**src/rtl/ac97_pkg.sv**
```systemverilog
// rtl/ac97_pkg.sv - AC97 receive frame geometry, slot/tag indices and FSM state encoding
// Shared by ac97_rx_sync and ac97_rx_frame; no ports.
package ac97_pkg;

  localparam int FRAME_BITS = 256;
  localparam int TAG_BITS   = 16;
  localparam int SLOT_BITS  = 20;

  localparam int SLOT_CMD_ADDR = 1;
  localparam int SLOT_CMD_DATA = 2;
  localparam int SLOT_PCM_L    = 3;
  localparam int SLOT_PCM_R    = 4;

  localparam int TAG_CODEC_READY = 15;
  localparam int TAG_SLOT1_VALID = 14;
  localparam int TAG_SLOT2_VALID = 13;
  localparam int TAG_SLOT3_VALID = 12;
  localparam int TAG_SLOT4_VALID = 11;

  typedef logic [1:0] rx_state_t;
  localparam rx_state_t ST_HUNT  = 2'd0;
  localparam rx_state_t ST_TAG   = 2'd1;
  localparam rx_state_t ST_SLOTS = 2'd2;

  // Frame bit index carrying the LSB of slot n (1..12).
  function automatic logic [7:0] slot_last_bit(input int n);
    return 8'(TAG_BITS + SLOT_BITS * n - 1);
  endfunction

endpackage

```
**src/rtl/ac97_rx_sync.sv**
```systemverilog
// rtl/ac97_rx_sync.sv - synchronizes AC97 inputs into clk and detects bit_clk falling edges
// Ports: clk, reset_b (async active-low); ac97_bit_clk_i, ac97_synch_i, ac97_sdata_i (async);
//        bit_event_o (one clk per bit_clk falling edge), synch_o, sdata_o (synchronized levels).
module ac97_rx_sync #(
  parameter int SYNC_STAGES = 2
) (
  input  logic clk,
  input  logic reset_b,
  input  logic ac97_bit_clk_i,
  input  logic ac97_synch_i,
  input  logic ac97_sdata_i,
  output logic bit_event_o,
  output logic synch_o,
  output logic sdata_o
);
  import ac97_pkg::*;

  logic [SYNC_STAGES-1:0] bclk_q;
  logic [SYNC_STAGES-1:0] synch_q;
  logic [SYNC_STAGES-1:0] sdata_q;
  logic                   bclk_prev_q;

  always_ff @(posedge clk or negedge reset_b) begin
    if (!reset_b) begin
      bclk_q      <= '0;
      synch_q     <= '0;
      sdata_q     <= '0;
      bclk_prev_q <= 1'b0;
    end else begin
      bclk_q      <= (bclk_q << 1) | SYNC_STAGES'(ac97_bit_clk_i);
      synch_q     <= (synch_q << 1) | SYNC_STAGES'(ac97_synch_i);
      sdata_q     <= (sdata_q << 1) | SYNC_STAGES'(ac97_sdata_i);
      bclk_prev_q <= bclk_q[SYNC_STAGES-1];
    end
  end

  // All three inputs see the same latency, so the data levels presented with
  // the edge pulse are the ones the codec held around that falling edge.
  assign bit_event_o = bclk_prev_q & ~bclk_q[SYNC_STAGES-1];
  assign synch_o     = synch_q[SYNC_STAGES-1];
  assign sdata_o     = sdata_q[SYNC_STAGES-1];

endmodule

```
**src/rtl/ac97_rx_frame.sv**
```systemverilog
// rtl/ac97_rx_frame.sv - AC97 codec-to-controller frame receiver (tag, status, PCM L/R)
// Ports: clk, reset_b (async active-low); ac97_bit_clk, ac97_synch, ac97_sdata_in (codec side);
//        pcm_left/pcm_right/valid/ack (PCM handshake); tag; status_addr/status_data/status_valid;
//        bit_count, frame_count (position/progress); overrun, frame_err (sticky errors).
module ac97_rx_frame #(
  parameter int SYNC_STAGES = 2,
  parameter int PCM_BITS    = 18
) (
  input  logic                clk,
  input  logic                reset_b,
  input  logic                ac97_bit_clk,
  input  logic                ac97_synch,
  input  logic                ac97_sdata_in,
  output logic [PCM_BITS-1:0] pcm_left,
  output logic [PCM_BITS-1:0] pcm_right,
  output logic                valid,
  input  logic                ack,
  output logic [15:0]         tag,
  output logic [6:0]          status_addr,
  output logic [15:0]         status_data,
  output logic                status_valid,
  output logic [7:0]          bit_count,
  output logic [3:0]          frame_count,
  output logic                overrun,
  output logic                frame_err
);
  import ac97_pkg::*;

  localparam logic [7:0] LAST_BIT = 8'(FRAME_BITS - 1);
  localparam logic [7:0] TAG_LAST = 8'(TAG_BITS - 1);

  logic bit_event, synch_s, sdata_s;

  ac97_rx_sync #(.SYNC_STAGES(SYNC_STAGES)) u_sync (
    .clk            (clk),
    .reset_b        (reset_b),
    .ac97_bit_clk_i (ac97_bit_clk),
    .ac97_synch_i   (ac97_synch),
    .ac97_sdata_i   (ac97_sdata_in),
    .bit_event_o    (bit_event),
    .synch_o        (synch_s),
    .sdata_o        (sdata_s)
  );

  // Receive side: frame position and per-frame shadows.
  rx_state_t             state_q, state_d;
  logic [7:0]            bit_count_q, bit_count_d;
  logic                  synch_prev_q, synch_prev_d;
  logic [TAG_BITS-1:0]   tag_sh_q, tag_sh_d;
  logic [SLOT_BITS-2:0]  slot_sh_q, slot_sh_d;
  logic [6:0]            s1_q, s1_d;
  logic [15:0]           s2_q, s2_d;
  logic [PCM_BITS-1:0]   s3_q, s3_d, s4_q, s4_d;
  logic                  done_q, done_d;
  logic                  frame_err_q, frame_err_d;

  logic                  rise;
  logic [7:0]            next_pos;
  logic [SLOT_BITS-1:0]  slot_word;

  always_comb begin
    state_d      = state_q;
    bit_count_d  = bit_count_q;
    synch_prev_d = synch_prev_q;
    tag_sh_d     = tag_sh_q;
    slot_sh_d    = slot_sh_q;
    s1_d         = s1_q;
    s2_d         = s2_q;
    s3_d         = s3_q;
    s4_d         = s4_q;
    done_d       = 1'b0;
    frame_err_d  = frame_err_q;
    rise         = synch_s & ~synch_prev_q;
    next_pos     = bit_count_q + 8'd1;
    slot_word    = {slot_sh_q, sdata_s};

    if (bit_event) begin
      synch_prev_d = synch_s;
      if (state_q == ST_HUNT) begin
        if (rise) begin
          state_d     = ST_TAG;
          bit_count_d = 8'd0;
          tag_sh_d    = {{(TAG_BITS-1){1'b0}}, sdata_s};
        end
      end else if (rise && bit_count_q != LAST_BIT) begin
        // Early sync: drop the partial frame and treat this bit as a new tag MSB.
        frame_err_d = 1'b1;
        state_d     = ST_TAG;
        bit_count_d = 8'd0;
        tag_sh_d    = {{(TAG_BITS-1){1'b0}}, sdata_s};
      end else begin
        bit_count_d = next_pos;
        case (state_q)
          ST_TAG: begin
            tag_sh_d = {tag_sh_q[TAG_BITS-2:0], sdata_s};
            if (next_pos == TAG_LAST) state_d = ST_SLOTS;
          end
          ST_SLOTS: begin
            if (bit_count_q == LAST_BIT) begin
              // Only a sync edge on the bit after 255 chains straight into the next frame.
              bit_count_d = 8'd0;
              if (rise) begin
                state_d  = ST_TAG;
                tag_sh_d = {{(TAG_BITS-1){1'b0}}, sdata_s};
              end else begin
                state_d = ST_HUNT;
              end
            end else begin
              slot_sh_d = slot_word[SLOT_BITS-2:0];
              if (next_pos == slot_last_bit(SLOT_CMD_ADDR)) s1_d = slot_word[18:12];
              if (next_pos == slot_last_bit(SLOT_CMD_DATA)) s2_d = slot_word[19:4];
              if (next_pos == slot_last_bit(SLOT_PCM_L)) s3_d = slot_word[SLOT_BITS-1 -: PCM_BITS];
              if (next_pos == slot_last_bit(SLOT_PCM_R)) s4_d = slot_word[SLOT_BITS-1 -: PCM_BITS];
              if (next_pos == LAST_BIT) done_d = 1'b1;
            end
          end
          default: state_d = ST_HUNT;
        endcase
      end
    end
  end

  // Consumer side: published results, updated the clk after frame completion.
  logic [15:0]         tag_q, tag_d;
  logic [PCM_BITS-1:0] pcm_l_q, pcm_l_d, pcm_r_q, pcm_r_d;
  logic                valid_q, valid_d, overrun_q, overrun_d;
  logic [6:0]          st_addr_q, st_addr_d;
  logic [15:0]         st_data_q, st_data_d;
  logic                st_valid_q, st_valid_d;
  logic [3:0]          frame_count_q, frame_count_d;
  logic                load_pcm, load_st;

  always_comb begin
    tag_d         = tag_q;
    pcm_l_d       = pcm_l_q;
    pcm_r_d       = pcm_r_q;
    valid_d       = valid_q;
    overrun_d     = overrun_q;
    st_addr_d     = st_addr_q;
    st_data_d     = st_data_q;
    st_valid_d    = 1'b0;
    frame_count_d = frame_count_q;
    load_pcm      = done_q & tag_sh_q[TAG_CODEC_READY] & tag_sh_q[TAG_SLOT3_VALID]
                    & tag_sh_q[TAG_SLOT4_VALID];
    load_st       = done_q & tag_sh_q[TAG_CODEC_READY] & tag_sh_q[TAG_SLOT1_VALID]
                    & tag_sh_q[TAG_SLOT2_VALID];

    if (done_q) begin
      tag_d         = tag_sh_q;
      frame_count_d = frame_count_q + 4'd1;
    end
    if (load_pcm) begin
      // An ack in the same clk frees the holding register for the new pair.
      if (!valid_q || ack) begin
        pcm_l_d = s3_q;
        pcm_r_d = s4_q;
        valid_d = 1'b1;
      end else begin
        overrun_d = 1'b1;
      end
    end else if (valid_q && ack) begin
      valid_d = 1'b0;
    end
    if (load_st) begin
      st_valid_d = 1'b1;
      st_addr_d  = s1_q;
      st_data_d  = s2_q;
    end
  end

  always_ff @(posedge clk or negedge reset_b) begin
    if (!reset_b) begin
      state_q       <= ST_HUNT;
      bit_count_q   <= '0;
      synch_prev_q  <= 1'b0;
      tag_sh_q      <= '0;
      slot_sh_q     <= '0;
      s1_q          <= '0;
      s2_q          <= '0;
      s3_q          <= '0;
      s4_q          <= '0;
      done_q        <= 1'b0;
      frame_err_q   <= 1'b0;
      tag_q         <= '0;
      pcm_l_q       <= '0;
      pcm_r_q       <= '0;
      valid_q       <= 1'b0;
      overrun_q     <= 1'b0;
      st_addr_q     <= '0;
      st_data_q     <= '0;
      st_valid_q    <= 1'b0;
      frame_count_q <= '0;
    end else begin
      state_q       <= state_d;
      bit_count_q   <= bit_count_d;
      synch_prev_q  <= synch_prev_d;
      tag_sh_q      <= tag_sh_d;
      slot_sh_q     <= slot_sh_d;
      s1_q          <= s1_d;
      s2_q          <= s2_d;
      s3_q          <= s3_d;
      s4_q          <= s4_d;
      done_q        <= done_d;
      frame_err_q   <= frame_err_d;
      tag_q         <= tag_d;
      pcm_l_q       <= pcm_l_d;
      pcm_r_q       <= pcm_r_d;
      valid_q       <= valid_d;
      overrun_q     <= overrun_d;
      st_addr_q     <= st_addr_d;
      st_data_q     <= st_data_d;
      st_valid_q    <= st_valid_d;
      frame_count_q <= frame_count_d;
    end
  end

  assign pcm_left     = pcm_l_q;
  assign pcm_right    = pcm_r_q;
  assign valid        = valid_q;
  assign tag          = tag_q;
  assign status_addr  = st_addr_q;
  assign status_data  = st_data_q;
  assign status_valid = st_valid_q;
  assign bit_count    = bit_count_q;
  assign frame_count  = frame_count_q;
  assign overrun      = overrun_q;
  assign frame_err    = frame_err_q;

endmodule
```
**config.mk**
```make
export PLATFORM = asap7
export DESIGN_NAME = ac97_rx_frame
export DESIGN_NICKNAME = d
export VERILOG_FILES = /design/src/rtl/ac97_pkg.sv /design/src/rtl/ac97_rx_sync.sv /design/src/rtl/ac97_rx_frame.sv
export SDC_FILE = /design/constraint.sdc
export NUM_CORES = 1
export LEC_CHECK = 0
export BUFFER_PORTS_ARGS = -buffer_cell BUFx2_ASAP7_75t_R
export CORE_UTILIZATION = 64
export CORNER = WC
export DETAILED_ROUTE_END_ITERATION = 8
export GPL_TIMING_DRIVEN = 0
export PLACE_DENSITY = 0.94
export SLEW_MARGIN = 5
export SYNTH_ARGS = -nofsm -noshare
export SYNTH_HDL_FRONTEND = slang
export SYNTH_SLANG_ARGS = --single-unit
```
**constraint.sdc**
```tcl
# times in ps, capacitances in fF
create_clock -name clk -period 769 [get_ports clk]
set_input_delay 76.9 -clock clk [delete_from_list [all_inputs] [get_ports clk]]
set_output_delay 76.9 -clock clk [all_outputs]
set_load 10 [all_outputs]
```
### After elaboration in Yosys (flattened, before gate mapping)

Index checks and enable logic that the tools add are counted.

* output and inout port bits: 91
* logic and storage cells: 102
* input bits: 6
* bits in registers: 196

* bitwise gates (word level): 16
* reductions and logical operators: 19
* mux-type cells: 27
* equality and inequality tests: 14
* add/sub/neg operators: 2

Operators with widths (number)
* 16-bit two-way mux: 4
* 8-bit two-way mux: 5
* 16-bit case mux with 2 select lines: 1
* 6-bit AND reduction: 4
* 8-bit by 6-bit == test with 1-bit output (second input constant): 2
* 8-bit by 7-bit == test with 1-bit output (second input constant): 2
* 8-bit == test (second input constant): 2
* 1-bit two-way mux: 11
* 2-bit two-way mux: 5
* 8-bit by 1-bit adder with 8-bit output (second input constant): 1
* 8-bit by 4-bit == test with 1-bit output (second input constant): 1
* 4-bit inequality test (second input constant): 2
* 8-bit inequality test (second input constant): 1
* 2-bit AND reduction: 4
* 1-bit bitwise AND: 7
* 1-bit inverter: 6
* 2-bit by 1-bit OR with 2-bit output: 3
* 3-bit AND reduction: 2
* 5-bit AND reduction: 1
* 4-bit by 1-bit adder with 4-bit output (second input constant): 1
* 2-bit case mux with 2 select lines: 1
* 4-bit AND reduction: 1
* 4-bit nonzero test: 1
* 2-bit by 1-bit == test with 1-bit output (second input constant): 1
* 8 further kinds: 9

### Longest topological paths before layout

Gate-level depths: netlist of the first run.

* word-level depth: 8
* depth in mapped cells: 8
* depth with buffers taken out: 5

### Modules after synthesis

From an unflattened synthesis of the first run, not the netlist that was laid out.

* cell total of the unflattened synthesis: 806
* area total of the unflattened synthesis: 129.237 sq um

Modules (own cells, without submodules)
* ac97_rx_frame: seq. area each 71.646 sq um, area each 126.088 sq um, instances 1, cells each 791
* ac97_rx_sync: seq. area each 2.654 sq um, area each 3.149 sq um, instances 1, cells each 15

### Worst setup path before layout of the first run

OpenSTA, ideal clock, no wires.

* path type: reg-to-reg
* from: register bit_count_q[1] (netlist: bit_count[1])
* to: register s3_q[10]
* period minus slack after synthesis: 533.4 ps
* slack: 235.6 ps
* required time: 731.7 ps
* library setup time: 37.3 ps
* arrival time: 496.1 ps
* stages on the path, launching flop included: 7
* path buffers: 1
* cells stage by stage: DFFASRHQNx1 -> INVx1 -> AND2x2 -> AND5x1 -> NAND2x2 -> BUFx3 -> AOI21x1

* word-level cells in the longest chain between the ends: 4
* elaborated cells on any way between the ends: 8
* those cells by class: 1 x add/sub; 3 x eq/ne; 2 x bitwise; 2 x reduce/logical

RTL lines
* start, declared: RTL line ac97_rx_frame.sv:47 `logic [7:0] bit_count_q, bit_count_d;`
* start signal, assigned: RTL line ac97_rx_frame.sv:195 `bit_count_q <= bit_count_d;`
* parallel branches: the longest is 3 deep, another holds 8-bit by 1-bit adder with 8-bit output
* 6-bit AND reduction (no source line) (*)
* end signal, assigned: RTL line ac97_rx_frame.sv:180 `s3_q <= '0;`
* end signal, assigned: RTL line ac97_rx_frame.sv:201 `s3_q <= s3_d;`
* end, declared: RTL line ac97_rx_frame.sv:53 `logic [PCM_BITS-1:0] s3_q, s3_d, s4_q, s4_d;`

Mark *: on every way between the ends.
A chain may end at the register's enable or synchronous reset.

### Worst setup path after layout of the first run

* from: register bit_count_q[3] (netlist: bit_count[3])
* to: register tag_sh_q[11]

* word-level cells in the longest chain between the ends: 4
* elaborated cells on any way between the ends: 8
* those cells by class: 3 x eq/ne; 2 x mux; 3 x reduce/logical

RTL lines
* 8-bit inequality test: RTL line ac97_rx_frame.sv:85 `end else if (rise && bit_count_q != LAST_BIT) begin`
* 1-bit logical AND: RTL line ac97_rx_frame.sv:85
* 4-bit inequality test (no source line), or another cell as far along
* 3-bit AND reduction (no source line) or 16-bit two-way mux (tied branches)
* end signal, assigned: RTL line ac97_rx_frame.sv:197 `tag_sh_q <= tag_sh_d;`
* end, declared: RTL line ac97_rx_frame.sv:49 `logic [TAG_BITS-1:0] tag_sh_q, tag_sh_d;`

Parallel ways exist; a longest one is shown, timed or not.

==> out/metrics.csv, run 1 <==
stage,metric,value,unit
outcome,outcome,"complete, no violations",
synthesis,synth_xor_area_frac,0.005066,
die,core-area,193.3,sq um
flow_run,maxCapViolCount,0,
cells_and_area,antenna_cells,0,
die,die_x,16.07,um
routing,wire_per_inst,1.861,um
power_and_ir_drop,total_power,0.4866,mW
synthesis,yosys_most_used_dff,DFFASRHQNx1,
global_routing,grt_overflow_total,0,
sta,rsz0062_at_grt,no,
synthesis,syn-cell-area,126.6,sq um
sta,slew_headroom,0.4954,
routing,drt_iter0_drc,289,
die,initial_core_util,0.6551,
sta,fin_setup_tns,0,ps
sta,hold_viol_final,0,
synthesis,synth-async-reset-ratio,1.000,
power_and_ir_drop,power_density,3201,mW/mm^2
sta,min_period,527.0,ps
synthesis,ys_ff_latch,196,
synthesis,synth_comb_area_leader,compound AO/OA/AOI/OAI gates,
cells_and_area,drive_above_1_share,0.3063,
global_routing,grt_pass1_vias,7585,
cts,clock_latency,128,ps
placed_design,gp_congestion,0.5629,
routing,ant_nets,0,
setup_path,cp.arrival,613,ps
synthesis,ys_seq_area_frac,0.5867,
cts,cts.htree.levels,4,
die,die_y,16.07,um
setup_path,rr_startpoint,bit_count[3],
global_routing,grt_max_degree,73,
synthesis,synthAdderAreaFrac,0,
setup_path,rrSetupSlack,242,ps
placed_design,portBuffers,96,
setup_path,crit_path_start_kind,register,
die,num_rows,51,
synthesis,synth_compound_area_frac,0.1780,
cts,clockBufferDepth,2,
synthesis,synthTopCellsByArea,"DFFASRHQNx1, AOI21x1, OA21x2",
global_routing,grt.total_usage,0.1102,
routing,via_count,8316,
synthesis,syn_area_per_cell,0.1622,sq um
setup_path,reg2reg_depth,7,
sta,fmax,1.897,GHz
cts,clk_pin_slew,26,ps
sta,holdWs,10.75,ps
synthesis,synth_common_cells,"DFFASRHQNx1, INVx1, NAND2x1",
power_and_ir_drop,vdd_ir_drop_max,1515,uV
routing,viasPerCell,6.805,
sta,slew_violations,0,
routing,drc,0,
sta,period_share,0.6853,
setup_path,reg2reg_to,tag_sh_q[11],
synthesis,yosysTopAreaCell,DFFASRHQNx1,
cts,cts_buffers,17,
cts,root_buffer,BUFx4,
sta,finalSetupViolCount,0,
synthesis,yosysMostFrequentCell,DFFASRHQNx1,
setup_path,worstSetupEndpointType,register,
routing,first_pass_iters,4,
min_path,min_to,overrun,
synthesis,ys_types,33,
sta,max_slew.worst_pin.slew,161.5,ps
placed_design,dp_hpwl,1657,um
die,die_area,258.1,sq um
cts,cts_tree,built,
min_path,holdPathStages,4,
synthesis,synthCells,781,
sta,skew,10.83,ps
routing,drt_wl_total,2274,um
setup_path,worstPathRequired,855,ps
synthesis,ys.warnings.count,1,
power_and_ir_drop,power.leakage,1752,nW
cells_and_area,syn2layout_area_growth,20.03,%
cts,cts.sinks,196,
synthesis,yosysTopAreaCellShare,0.5867,
cells_and_area,nets,1114,
setup_path,crit_type,reg2reg,
min_path,min_from,ack,
min_path,min_path_type,in2reg,
synthesis,synth_simple_gate_area_frac,0.1591,
die,io_pins,97,
setup_path,path_max_fanout,10,
cts,postCtsSetupBuffers,0,
global_routing,grt_pass1_wl,3729,um
-- how the worst max path moves through the flow --
stage                 start  depth (start not counted)              to
2_1_floorplan  bit_count[1]                          6        s3_q[10]
3_3_place_gp        reset_b                          1  frame_count[3]
3_5_place_dp   bit_count[3]                          7    tag_sh_q[11]
4_1_cts        bit_count[3]                          7    tag_sh_q[11]
5_1_grt        bit_count[3]                          7    tag_sh_q[11]
6_report       bit_count[3]                          7    tag_sh_q[11]
-- through the flow --
stage	cell area [sq um]	instances	setup WS (ps)	util
4_1_cts	152.0	1222	247.7	0.7863
6_report	152.0	1222	242.0	0.7863
3_5_place_dp	146.1	1176	255.3	0.7558
5_1_grt	152.0	1222	232.7	0.7863
2_1_floorplan	135.2	976	235.6	-
3_3_place_gp	145.1	1174	95.87	0.7508
-- state kept, by name (all words and copies together), names as in the netlist, 8 cells and up --
signal,count
slot_sh_q,19
pcm_left,18
pcm_right,18
s3_q,18
s4_q,18
s2_q,16
status_data,16
tag,16
tag_sh_q,16
bit_count,8
-- placed cells by master (no fill, tap or decap), types with 2 or more instances in the layout --
master	instances
BUFx3	7
BUFx10	17
NOR2x1	6
OR5x1	4
AND4x1	9
OAI22x1	15
AND2x2	53
BUFx2	151
AOI21x1	81
BUFx6f	5
BUFx24	2
INVx1	104
AO21x1	12
NAND2x2	2
INVx5	5
INVx2	2
OA211x2	3
NAND2x1	84
OR3x1	10
AO32x1	3
INVx4	4
OAI21x1	5
OA21x2	79
TIEHIx1	196
DFFASRHQNx1	196
OR2x2	3
XNOR2x2	3
AND3x1	44
OR4x1	4
-- routing by layer --
layer  wire length (um)  up-vias  global-route usage
M1                    -     2980                   -
M2                  709     4608              0.2528
M3                 1242      644              0.2377
M4                  264       84             0.02560
M5                   58        0             0.02470
M6                    0        0                   0
M7                    0        -                   0
-- area by class of cell --
| type | count | area (sq um) |
|---|---|---|
| Multi-Input combinational cell | 427 | 43.33 |
| Sequential cell | 196 | 74.30 |
| Clock inverter | 10 | 0.9331 |
| Tie cell | 196 | 8.573 |
| Inverter | 106 | 4.666 |
| Fill cell | 814 | 41.32 |
| Timing Repair Buffer | 113 | 9.142 |
| Buffer | 51 | 4.301 |
| Tap cell | 102 | 2.974 |
| Clock buffer | 21 | 3.791 |
-- where the power goes --
group | switching (mW) | total, mW | internal (mW)
clock | 0.0842 | 0.169 | 0.0846
combinational | 0.0715 | 0.111 | 0.0382
sequential | 0.0216 | 0.207 | 0.185
total | 0.177 | 0.487 | 0.307
-- cell families (layout without fill, tap and decap cells) --
logic type	count (synthesis)	count (layout)
compound gates	201	201
xor+xnor	4	4
buf+inv	157	301
flops	196	196
other cells	1	196
simple gates	222	222
-- critical path, stage by stage, from the launching register on --
cell and delay [ps]:
DFFASRHQNx1 97, BUFx6f 40, OR4x1 81, OR3x1 57
AO32x1 60, AND2x2 51, BUFx2 64, OAI22x1 31
-- repair_timing --
| action | 4_1_cts | 5_1_grt |
|---|---|---|
| endpoints found under the hold margin | 73 | 0 |
| endpoints found under the setup margin | 0 | 0 |
| hold buffers | 15 | 0 |
Power figures use the tool's default switching activity.
==> run 2: changes to the inputs <==
--- a/config.mk
+++ b/config.mk
@@ -6,11 +6,11 @@
 export NUM_CORES = 1
 export LEC_CHECK = 0
 export BUFFER_PORTS_ARGS = -buffer_cell BUFx2_ASAP7_75t_R
-export CORE_UTILIZATION = 64
+export CORE_UTILIZATION = 59
 export CORNER = WC
 export DETAILED_ROUTE_END_ITERATION = 8
 export GPL_TIMING_DRIVEN = 0
-export PLACE_DENSITY = 0.94
+export PLACE_DENSITY = 0.88
 export SLEW_MARGIN = 5
 export SYNTH_ARGS = -nofsm -noshare
 export SYNTH_HDL_FRONTEND = slang
==> constraint.sdc (replaced) <==
# times in ps, capacitances in fF
create_clock -name clk -period 540 [get_ports clk]
set_input_delay 54 -clock clk [delete_from_list [all_inputs] [get_ports clk]]
set_output_delay 54 -clock clk [all_outputs]
set_load 10 [all_outputs]
==> run 2 against run 1 <==
Effect of this change: setup slack worse by 220 ps; combinational power up 42%; register-to-register slack got worse by 220 ps; sequential power rose by 42%; cell count rose by 0.65%; core utilization fell by 5.1 points; routed wire length down 3.4%; first-iteration DRC count shrank 26%; count of clock-buffer cells in the layout stayed put; largest cell class unchanged.
==> out/metrics.csv, run 2 (synthesized netlist as in run 1, its figures left out) <==
stage,metric,value,unit,change
cells_and_area,syn2layout_area_growth,21.08,%,was 20.03%
cells_and_area,top_register,slot_sh_q,,unchanged
routing,ant_nets,0,,unchanged
sta,finalSetupViolCount,0,,unchanged
setup_path,rr_startpoint,bit_count[4],,was bit_count[3]
cells_and_area,multi_input_area,43.33,sq um,unchanged
min_path,min_path_type,in2async,,was in2reg
cts,cts_resized,0,,
cts,root_buffer,BUFx4,,unchanged
cells_and_area,drive_above_1_share,0.3087,,was 0.3063
flow_run,maxCapViolCount,0,,unchanged
sta,fmax,1.928,GHz,was 1.897 GHz
cells_and_area,post-route-util,0.7349,,was 0.7863
cells_and_area,nets,1117,,was 1114
cts,cts_buffers,17,,unchanged
die,die_x,16.65,um,was 16.07 um
global_routing,grt_pass1_vias,7400,,was 7585
placed_design,place_area,146.7,sq um,was 146.1 sq um
die,io_pins,97,,unchanged
die,die_y,16.65,um,was 16.07 um
die,die_area,277.2,sq um,was 258.1 sq um
sta,hold_viol_final,0,,unchanged
outcome,outcome,"complete, no violations",,unchanged
routing,drc,0,,unchanged
cells_and_area,antenna_cells,0,,unchanged
setup_path,worstPathRequired,630,ps,was 855 ps
routing,drt_wl_total,2196,um,was 2274 um
sta,min_period,518.5,ps,was 527.0 ps
cells_and_area,layout_common_cells,"DFFASRHQNx1, TIEHIx1, BUFx2, INVx1, NAND2x1",,unchanged
setup_path,reg2reg_to,s3_q[12],,was tag_sh_q[11]
sta,slew_violations,0,,unchanged
cells_and_area,seqCellArea,74.30,sq um,unchanged
sta,skew,9.877,ps,was 10.83 ps
sta,slew_headroom,0.5028,,was 0.4954
placed_design,portBuffers,96,,unchanged
routing,viasPerCell,6.615,,was 6.805
sta,rsz0062_at_grt,no,,unchanged
routing,first_pass_iters,3,,was 4
cts,clockBufferDepth,2,,unchanged
cts,clock_latency,127,ps,was 128 ps
placed_design,dp_hpwl,1611,um,was 1657 um
cts,cts_tree,built,,unchanged
cts,postCtsSetupBuffers,0,,unchanged
setup_path,cp.arrival,609,ps,was 613 ps
setup_path,crit_path_start_kind,register,,unchanged
cells_and_area,fin_area,153.3,sq um,was 152.0 sq um
setup_path,crit_type,reg2reg,,unchanged
placed_design,dp.cells,1181,,was 1176
die,initial_core_util,0.6070,,was 0.6551
routing,wire_per_inst,1.785,um,was 1.861 um
cts,clk_pin_slew,28,ps,was 26 ps
power_and_ir_drop,total_power,0.7086,mW,was 0.4866 mW
cells_and_area,nFillCells,976,,was 814
setup_path,path_max_fanout,10,,unchanged
setup_path,reg2reg_depth,8,,was 7
cts,cts.htree.levels,4,,unchanged
cells_and_area,largest_reg_flops,19,,unchanged
routing,drt_iter0_drc,214,,was 289
cells_and_area,stdcell_count,1230,,was 1222
setup_path,rrSetupSlack,21,ps,was 242 ps
global_routing,grt.total_usage,0.09873,,was 0.1102
global_routing,grt_pass1_wl,3602,um,was 3729 um
routing,via_count,8136,,was 8316
sta,fin_setup_tns,0,ps,unchanged
sta,max_slew.worst_pin.slew,159.1,ps,was 161.5 ps
power_and_ir_drop,power_density,4621,mW/mm^2,was 3201 mW/mm^2
power_and_ir_drop,vdd_ir_drop_max,2353,uV,was 1515 uV
placed_design,gp_congestion,0.5524,,was 0.5629
global_routing,grt_max_degree,71,,was 73
setup_path,worstSetupEndpointType,register,,unchanged
sta,period_share,0.9603,,was 0.6853
power_and_ir_drop,power.leakage,1773,nW,was 1752 nW
die,core-area,208.6,sq um,was 193.3 sq um
cts,cts.sinks,196,,unchanged
die,num_rows,53,,was 51
global_routing,grt_overflow_total,0,,unchanged
run 2: stage by stage:
step / setup WS, ps / hold WS [ps]
2_1_floorplan: 6.628 / 25.75
3_3_place_gp: -108.6 / 60.75
3_5_place_dp: 31.60 / 60.88
4_1_cts: 25.20 / 2.125
5_1_grt: 3.798 / 3.434
6_report: 21.46 / 6.185
run 2: metal layers:
metal | GRT usage | wire length [um] | vias to the layer above
M1 | - | - | 2987
M2 | 0.2308 | 726 | 4499
M3 | 0.2044 | 1166 | 562
M4 | 0.02214 | 236 | 88
M5 | 0.02829 | 67 | 0
M6 | 0 | 0 | 0
M7 | 0 | 0 | -
run 2: critical path, cell delays in order (launching register included):
cell         delay [ps]
DFFASRHQNx1          93
BUFx6f               40
OR5x1                98
OR3x1                62
AND5x2               50
BUFx6f               37
BUFx3                42
AND3x1               35
AOI21x1              20
run 2: area by class of cell:
type                    count  share of cell area
plain buffers              51             0.02805
clock buffers              21             0.02672
clock inverters            11            0.008653
inverters                 106             0.03043
multi-input cells         427              0.2826
flip-flops and latches    196              0.4845
well taps                 106             0.02016
tie cells                 196             0.05591
repair buffers            116             0.06295
run 2: report_power, final:
group          leakage, nW  switching [mW]  internal [mW]  total, mW
clock                  103           0.124          0.133      0.257
combinational         1260           0.101         0.0551      0.158
sequential             416          0.0305          0.263      0.294
total                 1770           0.256          0.451      0.709
run 2: how the worst max path moves through the flow:
stage | cells past startpoint | slack, ps | start | to
detailed placement | 6 | 32 | bit_count[1] | s3_q[12]
floorplan | 6 | 7 | bit_count[1] | s3_q[10]
global route | 6 | 4 | bit_count[1] | s3_q[14]
global placement | 1 | -109 | reset_b | frame_count[3]
finish | 8 | 21 | bit_count[4] | s3_q[12]
CTS | 8 | 25 | bit_count[4] | s4_q[8]
run 2: what timing repair did:
action,4_1_cts,5_1_grt
hold buffers,14,3
setup endpoints to repair,0,0
endpoints found under the hold margin,72,3
==> run 3: changes to the inputs <==
--- a/config.mk
+++ b/config.mk
@@ -11,6 +11,7 @@
 export DETAILED_ROUTE_END_ITERATION = 8
 export GPL_TIMING_DRIVEN = 0
 export PLACE_DENSITY = 0.88
+export REMOVE_ABC_BUFFERS = 1
 export SLEW_MARGIN = 5
 export SYNTH_ARGS = -nofsm -noshare
 export SYNTH_HDL_FRONTEND = slang
==> run 3 against run 2 <==
Effect of this change: power down 4.0%; sequential share of layout area up 0.32 points; register-to-register slack worse by 6 ps; count of clock-buffer cells in the layout unchanged; core utilization down 0.48 points.
==> out/metrics.csv, run 3 (synthesized netlist as in run 1, its figures left out) <==
stage,metric,value,unit,change
outcome,outcome,"complete, no violations",,unchanged
cts,clockBufferDepth,2,,unchanged
sta,rsz0062_at_grt,no,,unchanged
power_and_ir_drop,total_power,0.6804,mW,was 0.7086 mW
routing,drt_iter0_drc,214,,unchanged
setup_path,setup.worst_path.start,bit_count[2],,was bit_count[4]
power_and_ir_drop,power_density,4466,mW/mm^2,was 4621 mW/mm^2
power_and_ir_drop,p_comb_frac,0.183,,was 0.222
placed_design,dp_hpwl,1530,um,was 1611 um
power_and_ir_drop,sequentialPowerShare,0.456,,was 0.415
cts,cts_buffers,17,,unchanged
sta,max_slew.worst_pin.slew,287.2,ps,was 159.1 ps
die,die_area,277.2,sq um,unchanged
sta,finalSetupViolCount,0,,unchanged
global_routing,grt_overflow_total,0,,unchanged
sta,skew,8.938,ps,was 9.877 ps
cells_and_area,largest_reg_flops,19,,unchanged
global_routing,grtUsagem3,0.2055,,was 0.2044
cells_and_area,nFillCells,963,,was 976
placed_design,gp_congestion,0.5343,,was 0.5524
routing,via_count,8032,,was 8136
sta,fin_setup_tns,0,ps,unchanged
setup_path,path_cells,OR5x1 > OR3x1 > AND5x2 > BUFx6f > AND3x1 > AOI21x1,,was BUFx6f > OR5x1 > OR3x1 > AND5x2 > BUFx6f > BUFx3 > AND3x1 > AOI21x1
global_routing,use_m2,0.2346,,was 0.2308
flow_run,maxCapViolCount,0,,unchanged
cells_and_area,seqCellArea,74.30,sq um,unchanged
cts,clk_pin_slew,26,ps,was 28 ps
sta,holdWs,4.649,ps,was 6.185 ps
min_path,min_path_type,in2async,,unchanged
setup_path,critPathTopFamily,simple AND/OR/NAND/NOR gates,,unchanged
die,core-area,208.6,sq um,unchanged
setup_path,cp.arrival,613,ps,was 609 ps
cts,cts.htree.levels,4,,unchanged
sta,fmax,1.908,GHz,was 1.928 GHz
global_routing,grt.total_usage,0.09956,,was 0.09873
setup_path,crit_type,reg2reg,,unchanged
routing,ant_nets,0,,unchanged
cells_and_area,stdcell_count,1204,,was 1230
setup_path,rr_startpoint,bit_count[2],,was bit_count[4]
cells_and_area,multi_input_area,43.65,sq um,was 43.33 sq um
cells_and_area,layout_common_cells,"DFFASRHQNx1, TIEHIx1, BUFx2, INVx1, NAND2x1",,unchanged
sta,min_period,524.1,ps,was 518.5 ps
global_routing,grt_max_degree,73,,was 71
setup_path,crit_slowest_cell,DFFASRHQNx1,,was OR5x1
power_and_ir_drop,intPower,0.4340,mW,was 0.4507 mW
die,die_y,16.65,um,unchanged
cells_and_area,antenna_cells,0,,unchanged
power_and_ir_drop,vdd_ir_drop_max,2221,uV,was 2353 uV
cts,cts_tree,built,,unchanged
setup_path,cpPeakStageDelay,137,ps,was 98 ps
routing,first_pass_iters,4,,was 3
routing,drt_wl_total,2200,um,was 2196 um
routing,viasPerCell,6.671,,was 6.615
cts,cts.sinks,196,,unchanged
die,die_x,16.65,um,unchanged
power_and_ir_drop,netSwitchingPower,0.2446,mW,was 0.2561 mW
global_routing,use_m4,0.03055,,was 0.02214
power_and_ir_drop,sw_frac_of_total,0.3596,,was 0.3615
setup_path,crit_path_start_kind,register,,unchanged
global_routing,grt_pass1_vias,7392,,was 7400
setup_path,reg2reg_depth,6,,was 8
setup_path,path_max_fanout,9,,was 10
cells_and_area,top_register,slot_sh_q,,unchanged
routing,wire_per_inst,1.827,um,was 1.785 um
die,initial_core_util,0.6070,,unchanged
placed_design,dp.cells,1146,,was 1181
sta,period_share,0.9706,,was 0.9603
die,io_pins,97,,unchanged
setup_path,crit_buf_inv,1,,was 3
die,num_rows,53,,unchanged
setup_path,worstPathRequired,629,ps,was 630 ps
cells_and_area,fin_area,152.3,sq um,was 153.3 sq um
setup_path,worstSetupEndpointType,register,,unchanged
cts,root_buffer,BUFx4,,unchanged
global_routing,busiest_layer,M2,,unchanged
power_and_ir_drop,p_clk_frac,0.362,,was 0.363
sta,hold_viol_final,0,,unchanged
setup_path,crit_cells,6,,was 8
sta,slew_violations,0,,unchanged
routing,drc,0,,unchanged
placed_design,portBuffers,96,,unchanged
global_routing,grt_pass1_wl,3644,um,was 3602 um
cells_and_area,drive_above_1_share,0.2951,,was 0.3087
power_and_ir_drop,power.leakage,1782,nW,was 1773 nW
cells_and_area,nets,1093,,was 1117
placed_design,place_area,144.7,sq um,was 146.7 sq um
cells_and_area,syn2layout_area_growth,20.29,%,was 21.08%
cts,clock_latency,126,ps,was 127 ps
sta,slew_headroom,0.1025,,was 0.5028
## run 3: repair_timing
| item | 4_1_cts | 5_1_grt |
|---|---|---|
| pin swaps | 4 | 0 |
| hold endpoints to repair | 72 | 2 |
| cloned | 1 | 0 |
| resized for setup | 2 | 1 |
| setup buffers | 13 | 0 |
| hold buffers | 14 | 2 |
| endpoints found under the setup margin | 71 | 23 |
## run 3: worst paths after layout
kind	slack, ps	endpoint
max	16	s4_q[15]
min	5	pcm_left[4]
max reg2reg	16	s4_q[15]
min reg2reg	68	u_sync.synch_q[1]
max in group asynchronous	379	s2_q[13]
min in group clk	6	u_sync.synch_q[0]
## run 3: layout make-up
class / instances / area share
clock buffers: 21 / 0.02642
clock inverters: 9 / 0.006987
inverters: 106 / 0.03072
multi-input cells: 428 / 0.2866
flip-flops and latches: 196 / 0.4877
well taps: 106 / 0.02029
tie cells: 196 / 0.05628
repair buffers: 142 / 0.08499
## run 3: metrics by stage
| stage | worst slack, ps | utilization |
|---|---|---|
| after CTS | 4.561 | 0.7300 |
| after global placement | -319.0 | 0.6756 |
| final | 15.88 | 0.7301 |
| after global routing | 4.385 | 0.7301 |
| after floorplan | -197.4 | - |
| after detailed placement | -157.2 | 0.6935 |
## run 3: worst register-to-register path: cells and delay by family, from the launching register on
kind	cells	stage delay [ps]
buffers and inverters	1	44
AOI/OAI and AO/OA	1	21
and+or+nand+nor	4	287
DFF	1	137
## run 3: power groups by stage
stage               logic, mW  clock network [mW]  registers (mW)
floorplan              0.0958                   0           0.308
global placement        0.116                   0           0.316
detailed placement      0.121                   0           0.315
CTS                     0.123               0.248           0.310
global route            0.130               0.258           0.313
finish                  0.124               0.246           0.310
## run 3: routing by layer
layer / up-vias / routed length [um]
M6: 0 / 0
M4: 74 / 253
M3: 559 / 1156
M1: 2941 / -
M2: 4458 / 745
M5: 0 / 45
M7: - / 0
